===== src/rtl/mash_pkg.sv =====
// Shared constants for the MASH 1-1-...-1 delta-sigma modulator: order limit,
// output-width helper and the dither LFSR definition (used with MASH_DSM_DITHER_EN).
package mash_pkg;

    localparam int MASH_MAX_ORDER = 4;

    localparam int          MASH_LFSR_W    = 15;
    localparam logic [14:0] MASH_LFSR_SEED = 15'h0001;
    // Fibonacci taps 15,14 -> bit positions 14 and 13
    localparam logic [14:0] MASH_LFSR_TAPS = 15'h6000;

    function automatic int mash_dn_w(input int order);
        return order + 1;
    endfunction

endpackage


===== src/rtl/mash_stage.sv =====
// One first-order MASH stage: a BITS-wide wrapping accumulator whose carry out
// is the stage's quantised output.
module mash_stage
    import mash_pkg::*;
#(
    parameter int BITS = 8
) (
    input  logic            clk,
    input  logic            rst,
    input  logic            ce,
    input  logic [BITS-1:0] addend,
    input  logic            cin,
    output logic [BITS-1:0] acc,
    output logic            carry
);

    logic [BITS:0] sum;

    // acc + addend + cin never exceeds 2^(BITS+1)-1, so one carry bit suffices
    assign sum   = {1'b0, acc} + {1'b0, addend} + {{BITS{1'b0}}, cin};
    assign carry = sum[BITS];

    always_ff @(posedge clk) begin
        if (rst) begin
            acc <= '0;
        end else if (ce) begin
            acc <= sum[BITS-1:0];
        end
    end

endmodule


===== src/rtl/mash_dsm.sv =====
// MASH 1-1-...-1 delta-sigma modulator for a fractional-N divider, ORDER 1..4.
// Define MASH_DSM_DITHER_EN to add a 15-bit LFSR LSB dither into stage 1.
module mash_dsm
    import mash_pkg::*;
#(
    parameter int BITS  = 8,
    parameter int ORDER = 4,
    parameter int NBITS = 8
) (
    input  logic               clk,
    input  logic               rst,
    input  logic               ce,
    input  logic [BITS-1:0]    f,
    input  logic               f_load,
    input  logic [NBITS-1:0]   n_int,
    output logic signed [ORDER:0] dn,
    output logic [NBITS-1:0]   div
);

    localparam int DW = mash_dn_w(ORDER);

    if (ORDER < 1 || ORDER > MASH_MAX_ORDER) begin : g_order_check
        $error("mash_dsm: ORDER=%0d outside 1..%0d", ORDER, MASH_MAX_ORDER);
    end

    function automatic logic [DW-1:0] cancel_term(
        input logic                 carry,
        input logic signed [DW-1:0] up,
        input logic signed [DW-1:0] up_prev
    );
        logic signed [DW:0] wide;
        wide = $signed({{DW{1'b0}}, carry})
             + $signed({up[DW-1], up})
             - $signed({up_prev[DW-1], up_prev});
        return wide[DW-1:0];
    endfunction

    function automatic logic [NBITS-1:0] div_sum(
        input logic [NBITS-1:0]     base,
        input logic signed [DW-1:0] off
    );
        logic signed [NBITS-1:0] off_x;
        off_x = NBITS'(off);
        return base + off_x;
    endfunction

    logic [BITS-1:0]  f_q;
    logic [NBITS-1:0] n_int_q;
    logic             dither_bit;

    always_ff @(posedge clk) begin
        if (rst) begin
            f_q <= '0;
        end else if (f_load) begin
            f_q <= f;
        end
    end

`ifdef MASH_DSM_DITHER_EN
    logic [MASH_LFSR_W-1:0] lfsr_q;

    always_ff @(posedge clk) begin
        if (rst) begin
            lfsr_q <= MASH_LFSR_SEED;
        end else if (ce) begin
            lfsr_q <= {lfsr_q[MASH_LFSR_W-2:0], ^(lfsr_q & MASH_LFSR_TAPS)};
        end
    end

    assign dither_bit = lfsr_q[0];
`else
    assign dither_bit = 1'b0;
`endif

    // p0: cascaded accumulators, stage k integrates the residue of stage k-1
    logic [ORDER-1:0][BITS-1:0] acc_p0;
    logic [ORDER-1:0]           carry_p0;
    logic [BITS-1:0]            acc_last_unused;

    for (genvar k = 0; k < ORDER; k++) begin : g_stage
        logic [BITS-1:0] addend;
        logic            cin;

        if (k == 0) begin : g_first
            assign addend = f_q;
            assign cin    = dither_bit;
        end else begin : g_next
            assign addend = acc_p0[k-1];
            assign cin    = 1'b0;
        end

        mash_stage #(
            .BITS(BITS)
        ) u_stage (
            .clk   (clk),
            .rst   (rst),
            .ce    (ce),
            .addend(addend),
            .cin   (cin),
            .acc   (acc_p0[k]),
            .carry (carry_p0[k])
        );
    end

    // The top stage's residue feeds nothing further down the cascade.
    assign acc_last_unused = acc_p0[ORDER-1];

    // p1/p2: recursive noise cancellation, d_p1[k] = c_k + d_{k+1} - d_{k+1} delayed
    logic [ORDER-1:0][DW-1:0] d_p1;
    logic [ORDER-1:0][DW-1:0] dly_p2;
    logic [ORDER-1:0][DW-1:0] up_w;
    logic [ORDER-1:0][DW-1:0] d_nxt;

    for (genvar k = 0; k < ORDER; k++) begin : g_cancel
        if (k == ORDER - 1) begin : g_top
            assign up_w[k] = '0;
        end else begin : g_mid
            assign up_w[k] = d_p1[k+1];
        end
        assign d_nxt[k] = cancel_term(carry_p0[k], up_w[k], dly_p2[k]);
    end

    always_ff @(posedge clk) begin
        if (rst) begin
            d_p1   <= '0;
            dly_p2 <= '0;
        end else if (ce) begin
            d_p1   <= d_nxt;
            dly_p2 <= up_w;
        end
    end

    assign dn = d_p1[0];

    // Divide word: registered integer ratio plus sign-extended offset, wrapping
    always_ff @(posedge clk) begin
        if (rst) begin
            n_int_q <= '0;
            div     <= '0;
        end else if (ce) begin
            n_int_q <= n_int;
            div     <= div_sum(n_int_q, dn);
        end
    end

endmodule


===== config.mk =====
export PLATFORM = asap7
export DESIGN_NAME = mash_dsm
export DESIGN_NICKNAME = d
export VERILOG_FILES = /design/src/rtl/mash_pkg.sv /design/src/rtl/mash_stage.sv /design/src/rtl/mash_dsm.sv
export SDC_FILE = /design/constraint.sdc
export NUM_CORES = 1
export LEC_CHECK = 0
export BUFFER_PORTS_ARGS = -buffer_cell BUFx2_ASAP7_75t_R
export CAP_MARGIN = 0
export CORE_ASPECT_RATIO = 0.8
export CORE_MARGIN = 1
export CORE_UTILIZATION = 50
export CORNER = BC
export CTS_CLUSTER_DIAMETER = 40
export DETAILED_ROUTE_END_ITERATION = 8
export GPL_TIMING_DRIVEN = 0
export PLACE_DENSITY = 0.66
export SLEW_MARGIN = 20
export SYNTH_ARGS = -nofsm -noshare
export SYNTH_HDL_FRONTEND = slang
export SYNTH_SLANG_ARGS = --single-unit

===== constraint.sdc =====
# times in ps, capacitances in fF
create_clock -name clk -period 510 [get_ports clk]
set_input_delay 51 -clock clk [delete_from_list [all_inputs] [get_ports clk]]
set_output_delay 51 -clock clk [all_outputs]
set_load 1 [all_outputs]

# Word-level counts from Yosys, hierarchy flattened
# Cells that the tools add are included.
classes:
  n_addsub: 11
op_table:
  columns: ["operator", "n"]
  rows:
  - ["adder 8 x 8 -> 9 bit", 4]
  - ["adder 8 bit", 1]
  - ["adder 2 x 5 -> 5 bit", 1]
  - ["subtractor 4 x 3 -> 5 bit", 1]
  - ["subtractor 5 bit", 1]
  - ["adder 2 x 3 -> 4 bit", 1]
  - ["subtractor 2 x 1 -> 3 bit", 1]
  - ["adder 1 x 1 -> 2 bit", 1]
totals:
  inputBits: 20
  elab_cells: 25
  register_bits: 79

# Logic depth before layout (Yosys ltp)
# Gate-level depths: netlist (run 1).
logic_depth:
  depth_word: 3
  mapped_depth: 16
  ltp_nobuf: 15

# Hierarchy
# Synthesis (run 1) repeated with hierarchy kept, for this count alone.
hier_totals:
  hier_cells: 654
  area_unflattened_um2: 84.112
modules_own_cells:
  columns: ["mod", "instances", "cells_per_inst", "area_each_um2", "seq_area_each_um2"]
  rows:
  - ["mash_stage", 4, 92, 11.635, 2.333]
  - ["mash_dsm", 1, 286, 37.573, 13.705]

# Worst setup path before layout (run 1)
# No wires, ideal clock.
synth_timing:
  kind: "register -> register"
  start: "register g_stage[0].u_stage.acc[0]"
  end: "register d_p1 (netlist bit dn[4])"
  required_ps: 494.8
  setup_time_ps: 15.2
  stages_incl_launch_ff: 17
  period_less_slack_ps: 357.2
  arrival_ps: 342.0
  path_slack_ps: 152.8
  n_path_buf: 1
  path_cell_list: "DFFHQNx1 -> BUFx2 -> NOR2x1 -> FAx1 -> AO21x1 -> AO221x1 -> AO21x1 -> AO31x2 -> NAND2x1 -> AOI21x1 -> FAx1 -> INVx1 -> AO21x1 -> AO22x1 -> AO22x1 -> XNOR2x2 -> OA211x2"
synth_via:
  elab_chain_len: 3
synth_rtl:
  columns: ["element", "line", "source"]
  rows:
  - ["start: declaration", "mash_stage.sv:13", "output logic [BITS-1:0] acc,"]
  - ["start signal: assignment", "mash_stage.sv:27", "acc <= sum[BITS-1:0];"]
  - ["adder 8 x 8 -> 9 bit", "mash_stage.sv:20", "assign sum = {1'b0, acc} + {1'b0, addend} + {{BITS{1'b0}}, cin};"]
  - ["adder 2 x 5 -> 5 bit", "mash_dsm.sv:33", "+ $signed({up[DW-1], up})"]
  - ["subtractor 5 bit", "mash_dsm.sv:34", "- $signed({up_prev[DW-1], up_prev});"]
  - ["end signal: assignment", "mash_dsm.sv:128", "d_p1 <= d_nxt;"]
  - ["end: declaration", "mash_dsm.sv:109", "logic [ORDER-1:0][DW-1:0] d_p1;"]
# Every way passes these cells.
# A chain may end at the register's enable or synchronous reset.

# Worst setup path in the final report (run 1)
# Ends and elaborated chain as after synthesis.

==> metrics, run 1 <==
share of the synthesized area in the top cell type=0.3268; Final setup viols=0; starting density of the core=0.5060; CTS clk-pin slew, worst paths=21 ps; Worst EP required=between 500 and 600 ps; io pins=33; Least-Margin Pin Slew=around 59 ps; Synth Register Bits=79; # rows=39; Hold Path Cell Cnt=2; largest family of logic cells by synthesized area=compound AO/OA/AOI/OAI gates; final wirelength=1288 um; CTS Buffer Depth=2; wire per inst=~2 um; die area=about 190 um^2; Tcrit/Tclk final=0.7360; Pwr Total=0.5993 mW; routed vias=about 4600; vias per cell=7.050; Hold Path Class=in -> reg; Final #Nets=610; Rel. slew slack=0.8145; number of gates resized after cts=0; crit-path max FO=6; syn nets=567; H-tree levels=3; port buffer count=32; router iterations before antenna repair=4; Async S/R FF share, synth=0; Worst Skew=3.719 ps; simple-gate share of the synthesized area=0.1746; RSZ-0062 raised after global routing=false; CTS Root Cell=BUFx4; Setup CP Type=reg -> reg; outcome=complete, no violations; xor and xnor fraction of the mapped netlist area=0.08893; setup TNS=0 ps; Peak supply drop=0.002342 V; Slew Limit Fails=0; worst reg2reg path depth=16; number of global-route vias before repair=between 4000 and 5000; final hold vios=0; leakage power=50.67 nW; Mapped Area=a little over 70 um^2; critical path capture point type=flip-flop; maximum number of pins on one net before global-route repair=15; GRT Util Overall=0.08658; PwrDens=7805 nW/um^2; first-pass GRT wire length=around 2100 um; area leader, netlist=DFFHQNx1; Placer Congestion=between 0.5 and 0.6; # diodes=0; Post-synth top cells=DFFHQNx1 (79), NAND2x1 (60), OA211x2 (54), INVx1 (53), BUFx2 (38); Adder-Cell Fraction of Synth Area=0.09121; chip width=between 15 and 20 um; crit path time final=roughly 380 ps; DRT iter0 DRCs=between 100 and 150; Clk Latency, worst-skew pair=between 40 and 50 ps; final core utilization=0.5511; Residual DRC=0; cts bufs inserted=9; Most used DFF post-synth=DFFHQNx1; share of cells above drive strength 1=0.4437; Max Fclk=2664 MHz; gr ovfl total=0; HPWL after DPL=roughly 990 um; max-cap violations=0; sequential fraction of the synthesis area=0.3268; CTS tree=done; r2r setup slk=135 ps; Die Ht=about 13 um; Placeable Area=around 140 um^2; post-route setup slack=approximately 130 ps; CTS Sinks=slightly below 80; Synth area leaders=DFFHQNx1 (33%), OA211x2 (8.9%), NAND2x1 (7.4%), XNOR2x2 (5.7%), FAx1 (5.2%); Setup Fix Bufs, Post-CTS=0; hold_buf cts=0; Layout area overhead=8.915%; area fraction in compound gates after synthesis=0.2298; total of warnings raised by yosys=1; Final ANT Viol Nets=0; Mean Syn Cell Area=0.1333 um^2; Worst Setup Start Kind=flip-flop; dpl cell area=approximately 75 um^2; Synth cell types=39; most frequent cell after synthesis=DFFHQNx1; crit path DAT=roughly 420 ps; Synth Instances=529; DP Worst Slack=approximately 130 ps; Layout fillers=around 770; Final Instance Area=about 77 um^2
==> routing by layer <==
metal	global-route usage	routed length, um
M2	0.2146	552
M3	0.1619	611
M4	0.02472	89
M5	0.02442	34
M6	0	0
M7	0	0
==> final cells by class <==
type                            instances  area [um^2]  area share
Buffer                                 48        3.937     0.05127
Clock buffer                           10        1.152     0.01500
Clock inverter                          6       0.5249    0.006836
Inverter                               53        2.318     0.03019
Multi-Input combinational cell        349        41.20      0.5367
Sequential cell                        79        23.04      0.3000
Tap cell                               78        2.274     0.02962
Timing Repair Buffer                   32        2.333     0.03038
==> path summary, 6_finish.rpt <==
path | end | from
hold reg to reg | d_p1[11] | d_p1[11]
setup / recovery | dn[4] | g_stage[0].u_stage.acc[0]
hold / removal | g_stage[0].u_stage.acc[6] | rst
setup reg to reg | dn[4] | g_stage[0].u_stage.acc[0]
==> registers in the layout, indices dropped and copies added, names as in the netlist <==
name,count
n_int_q,8
dn,5
d_p1,9
dly_p2,9
g_stage.u_stage.acc,32
f_q,8
div,8
==> worst max-delay path, cell delays in order (launching register included) <==
cell and delay, ps:
DFFHQNx1 36, BUFx2 22, NOR2x1 13, FAx1 22, AO21x1 24, AO221x1 29
AO21x1 21, AO31x2 18, NAND2x1 16, AOI21x1 13, FAx1 31, INVx1 20
AO21x1 20, AO22x1 18, AO22x1 20, XNOR2x2 21, OA211x2 18
==> cells in the final DEF (no fill, tap or decap), types with 2 or more instances in the layout <==
cell / instances
DFFHQNx1: 79
OR3x1: 10
NAND3x1: 2
OA21x2: 17
NAND2x1: 60
MAJx2: 21
OR2x2: 9
AO21x1: 17
AOI221x1: 2
AOI21x1: 17
AND2x2: 11
AO221x1: 3
BUFx3: 3
AND3x1: 21
INVx1: 53
BUFx4f: 4
OA22x2: 2
AOI211x1: 3
XNOR2x2: 25
AO31x2: 3
NOR2x1: 16
BUFx6f: 3
INVx5: 3
OAI21x1: 9
AO22x1: 4
OA211x2: 54
INVx3: 3
XOR2x2: 13
FAx1: 18
BUFx4: 9
AND4x1: 2
BUFx2: 70
==> where the power goes <==
group          leakage, nW  switching [mW]  internal, mW
clock                 1.30          0.0919        0.0633
sequential            12.8          0.0169         0.257
combinational         36.6          0.0808        0.0893
total                 50.7           0.190         0.410
==> cells by family after synthesis <==
family          after synthesis
compound gates              135
xor+xnor                     39
fa+ha+maj                    39
buf+inv                     101
flops                        79
simple gates                136
==> through the flow <==
stage,hold WS [ps],std cells
after floorplan,43.05,529
after global placement,46.32,639
after detailed placement,46.97,639
after CTS,12.35,655
after global routing,11.57,655
final,14.49,655
No activity file was read; power rests on OpenSTA's default activity.
==> inputs of run 2 (changes only) <==
- PLACE_DENSITY: 0.66 -> 0.68
- clock period: 510 -> 344 ps (I/O delays scaled with it)
==> run 2 against run 1 <==
Compared with the run above: total power grew 53%; cell count up 1.4%; critical path type unchanged; combinational power grew 50%; design area rose by 1.5%; utilization rose by 0.82 points; clock skew down 0.77 ps; clock-buffer cell count is 1 higher; sequential power is 48% higher; non-clock buffer count grew 9.
==> metrics, run 2 (synthesis results as in run 1) <==
outcome=complete, no violations; Final setup viols=0; Hold Startpoint=f[1]; # rows=39; Die Ht=between 10 and 15 um; Hold Path Class=in -> reg; CTS Sinks=79; Worst Skew=roughly 3 ps; Final #Nets=between 600 and 700; sequential cell area=approximately 23 um^2; max-cap violations=0; Largest Register=g_stage.u_stage.acc; crit-path max FO=3; commonest cells after routing, fill and taps aside=DFFHQNx1 (78), BUFx2 (73), NAND2x1 (59); GRT Util Overall=0.08728; hold endpoint=f_q[1]; Worst Setup Start Kind=flip-flop; port buffer count=32; Tcrit/Tclk final=0.9879; Sequential Power Share=0.442; DRT iter0 DRCs=approximately 110; RSZ-0062 raised after global routing=true; Max Fclk=~2900 MHz; H-tree levels=3; final wirelength=roughly 1300 um; number of global-route vias before repair=around 4400; Comb pwr share=0.278; share of cells above drive strength 1=0.4590; Setup CP Type=reg -> reg; CTS Root Cell=BUFx4; Peak supply drop=~0.0035 V; largest registers=g_stage.u_stage.acc x32, d_p1 x9, dly_p2 x9; R2R Path Start=g_stage[0].u_stage.acc[0]; wire per inst=just under 2 um; Pwr Total=0.9180 mW; worst reg2reg path depth=15; critical path capture point type=flip-flop; starting density of the core=0.5060; r2r setup slk=roughly 4.2 ps; cts bufs inserted=9; Residual DRC=0; Rel. slew slack=0.8189; Multi-input gate area=41.32 um^2; maximum number of pins on one net before global-route repair=15; commonest non-fill, non-tap cell in the layout=DFFHQNx1; CTS Buffer Depth=2; Placer Congestion=0.5493; crit path DAT=381 ps; Final ANT Viol Nets=0; Clk Latency, worst-skew pair=between 40 and 50 ps; final core utilization=0.5593; HPWL after DPL=about 970 um; Slew Limit Fails=0; vias per cell=slightly above 7; routed vias=4689; final hold vios=0; # diodes=0; leakage power=between 50 and 60 nW; CTS tree=done; crit path time final=339.8 ps; Placeable Area=approximately 140 um^2; router iterations before antenna repair=6; gr ovfl total=0; Least-Margin Pin Slew=57.96 ps; P_int=0.6344 mW; Clk pwr share=0.279; first-pass GRT wire length=2139 um; Layout area overhead=10.53%; switching fraction of total power=0.3089; PwrDens=about 12000 nW/um^2; Layout fillers=718; Worst EP required=385 ps; die area=192.8 um^2; max FFs per register=32; Hold Path Cell Cnt=2; io pins=33; switching power=approximately 0.28 mW; CTS clk-pin slew, worst paths=between 20 and 25 ps; chip width=15.28 um; worst reg2reg endpoint=dn[4]
run 2: cell type report:
type                       count  area share
inverter                      53     0.02994
buffer                        47     0.04959
multi-input combinational    349      0.5303
tap                           78     0.02919
timing repair buffer          42     0.04042
clock inverter                 5    0.005801
clock buffer                  11     0.01890
sequential                    79      0.2958
run 2: worst max path at each step:
stage / startpoint / to / slack (ps)
2_1_floorplan: g_stage[0].u_stage.acc[0] / dn[4] / -9
3_5_place_dp: g_stage[0].u_stage.acc[0] / dn[4] / -22
3_3_place_gp: g_stage[0].u_stage.acc[0] / dn[4] / -21
4_1_cts: g_stage[0].u_stage.acc[1] / dn[4] / 1
6_report: g_stage[0].u_stage.acc[0] / dn[4] / 4
5_1_grt: g_stage[0].u_stage.acc[0] / dn[4] / -8
run 2: what timing repair did:
action	4_1_cts	5_1_grt
hold buffers	1	3
setup endpoints to repair	1	1
setup buffers	4	2
pin swaps	3	4
resized for setup	0	1
hold endpoints to repair	2	3
run 2: worst max-delay path, stage by stage, from the launching register on:
cell      delay (ps)
DFFHQNx1          48
NOR2x2            12
FAx1              25
AO21x1            20
AO221x1           25
AO31x2            18
AO31x2            21
OR2x2             17
AOI21x1            9
FAx1              23
INVx1             17
AO21x1            20
AO22x1            19
AO22x1            19
XNOR2x2           20
OA211x2           18
run 2: metrics by stage:
step	std cells	setup WS [ps]	TNS, ps	cell area [um^2]	hold WS (ps)
after floorplan	529	-8.556	-8.556	70.64	29.13
after global placement	639	-21.04	-21.04	75.25	45.66
after detailed placement	639	-22.49	-22.49	75.25	45.02
after CTS	660	1.316	0	77.59	1.241
after global routing	664	-7.713	-7.713	77.92	0.06983
final	664	4.168	0	77.92	3.411
run 2: routing by layer:
| metal | track usage | up-vias | wire length [um] |
|---|---|---|---|
| M1 | - | 1837 | - |
| M2 | 0.2174 | 2591 | 551 |
| M3 | 0.1636 | 221 | 617 |
| M4 | 0.02514 | 40 | 105 |
| M5 | 0.02272 | 0 | 37 |
| M6 | 0 | 0 | 0 |
| M7 | 0 | - | 0 |
run 2: power groups by stage:
stage                     clock (mW)  sequential, mW  combinational [mW]
after CTS                      0.259           0.406               0.256
final                          0.256           0.406               0.255
after detailed placement           0           0.419               0.252
after floorplan                    0           0.417               0.221
after global routing           0.271           0.408               0.267
after global placement             0           0.419               0.250
==> inputs of run 3 (changes only) <==
- PLACE_DENSITY: 0.68 -> 0.66
- clock period: 344 -> 350 ps (I/O delays scaled with it)
==> run 3 against run 2 <==
Compared with the run above: clock skew grew 0.49 ps; utilization up 0.052 points; sequential power down 2%; global-route usage shrank 0.24 points; die area is the same; wire length grew 0.46%; total power down 3.7%; non-clock buffer count is 2 higher; setup slack improved by 1.3 ps; fmax is 1.4% lower; combinational power is essentially flat; sequential cell count is the same.
==> metrics, run 3 (synthesis results as in run 1) <==
DP Worst Slack=-20.91 ps; max FFs per register=32; io pins=33; CTS Sinks=79; first-pass GRT wire length=around 2100 um; die area=192.8 um^2; H-tree levels=3; Clk Latency, worst-skew pair=between 40 and 50 ps; max-cap violations=0; PwrDens=approximately 11000 nW/um^2; GRT Util Overall=0.08486; Setup CP Type=reg -> reg; Worst Skew=3.435 ps; starting density of the core=0.5060; uppermost layer routed=M5; gr ovfl total=0; Rel. slew slack=0.8139; final wirelength=1316 um; M4 WL=approximately 110 um; HPWL after DPL=roughly 980 um; CTS Root Cell=BUFx4; crit path time final=344.5 ps; wire per inst=slightly below 2 um; Final #Nets=approximately 620; Die Ht=about 13 um; outcome=complete, no violations; Tcrit/Tclk final=0.9843; Max Fclk=between 2000 and 3000 MHz; Layout area overhead=10.63%; Placer Congestion=0.5521; Placeable Area=139.3 um^2; Hold Path Class=in -> reg; # diodes=0; RSZ-0062 raised after global routing=true; # rows=39; post-route setup slack=~5.5 ps; leakage power=approximately 52 nW; Slew Limit Fails=0; Least-Margin Pin Slew=59.54 ps; routed vias=4750; Residual DRC=0; Worst EP required=roughly 390 ps; final core utilization=0.5598; final hold vios=0; CTS tree=done; Peak supply drop=0.002650 V; crit path DAT=around 390 ps; port buffer count=32; vias per cell=roughly 7; CTS Buffer Depth=2; DRT iter0 DRCs=~160; Pwr Total=around 0.88 mW; maximum number of pins on one net before global-route repair=14; Largest Register=g_stage.u_stage.acc; Final ANT Viol Nets=0; number of global-route vias before repair=approximately 4200; cts bufs inserted=9; chip width=15.28 um; Final setup viols=0; commonest cells after routing, fill and taps aside=DFFHQNx1 (78), BUFx2 (70), NAND2x1 (59); router iterations before antenna repair=4; crit-path max FO=4; commonest non-fill, non-tap cell in the layout=DFFHQNx1; largest registers=g_stage.u_stage.acc x32, d_p1 x9, dly_p2 x9; worst hold margin=3.444 ps; CTS clk-pin slew, worst paths=~20 ps; critical path capture point type=flip-flop; Worst Setup Start Kind=flip-flop; share of cells above drive strength 1=0.4626; M2 WL=578 um; Detail Route M3 WL=roughly 600 um
==> run 3: layout make-up <==
class	instances	area [um^2]
repair buffers	43	3.281
plain buffers	48	4.010
multi-input cells	349	41.35
clock inverters	4	0.3208
flip-flops and latches	79	23.05
clock buffers	12	1.385
fillers	735	61.32
well taps	78	2.274
inverters	53	2.318
==> run 3: final timing paths <==
kind | from | endpoint | slack, ps | cells after the start
max | g_stage[0].u_stage.acc[0] | dn[4] | 5 | 16
min | n_int[0] | n_int_q[0] | 3 | 2
max reg2reg | g_stage[0].u_stage.acc[0] | dn[4] | 5 | 16
min reg2reg | d_p1[11] | d_p1[11] | 48 | 1
==> run 3: per-stage QoR <==
step	area, um^2	TNS [ps]	std cells
2_1_floorplan	70.64	-2.556	529
3_3_place_gp	75.25	-18.71	639
3_5_place_dp	75.25	-20.91	639
4_1_cts	77.20	0	658
5_1_grt	77.99	-3.473	666
6_report	77.99	0	666
==> run 3: worst max-delay path, stage by stage, from the launching register on <==
cell      delay (ps)
DFFHQNx1          41
BUFx6f            15
NOR2x2             9
FAx1              20
AO21x1            18
AO221x2           26
AO31x2            18
AO31x2            21
OR2x2             17
AOI21x1            9
FAx1              24
INVx1             17
AO21x1            20
AO22x1            18
AO22x2            19
XNOR2x2           21
OA211x2           18
==> run 3: repair_timing <==
action                                  CTS  global route
setup buffers                             2             8
gates resized for setup                   0             3
endpoints found under the setup margin    1             1
hold buffers                              1             0
endpoints found under the hold margin     1             0
pin swaps                                 2             9
==> run 3: per-layer routing <==
metal / global-route usage / vias to the layer above
M1: - / 1841
M2: 0.2177 / 2647
M3: 0.1516 / 225
M4: 0.03178 / 37
M5: 0.01763 / 0
M6: 0 / 0
M7: 0 / -
==> run 3: report_power, final <==
part / total (mW) / internal [mW] / switching (mW)
clock network: 0.229 / 0.101 / 0.128
logic: 0.255 / 0.135 / 0.120
registers: 0.399 / 0.375 / 0.0246
total: 0.884 / 0.611 / 0.273
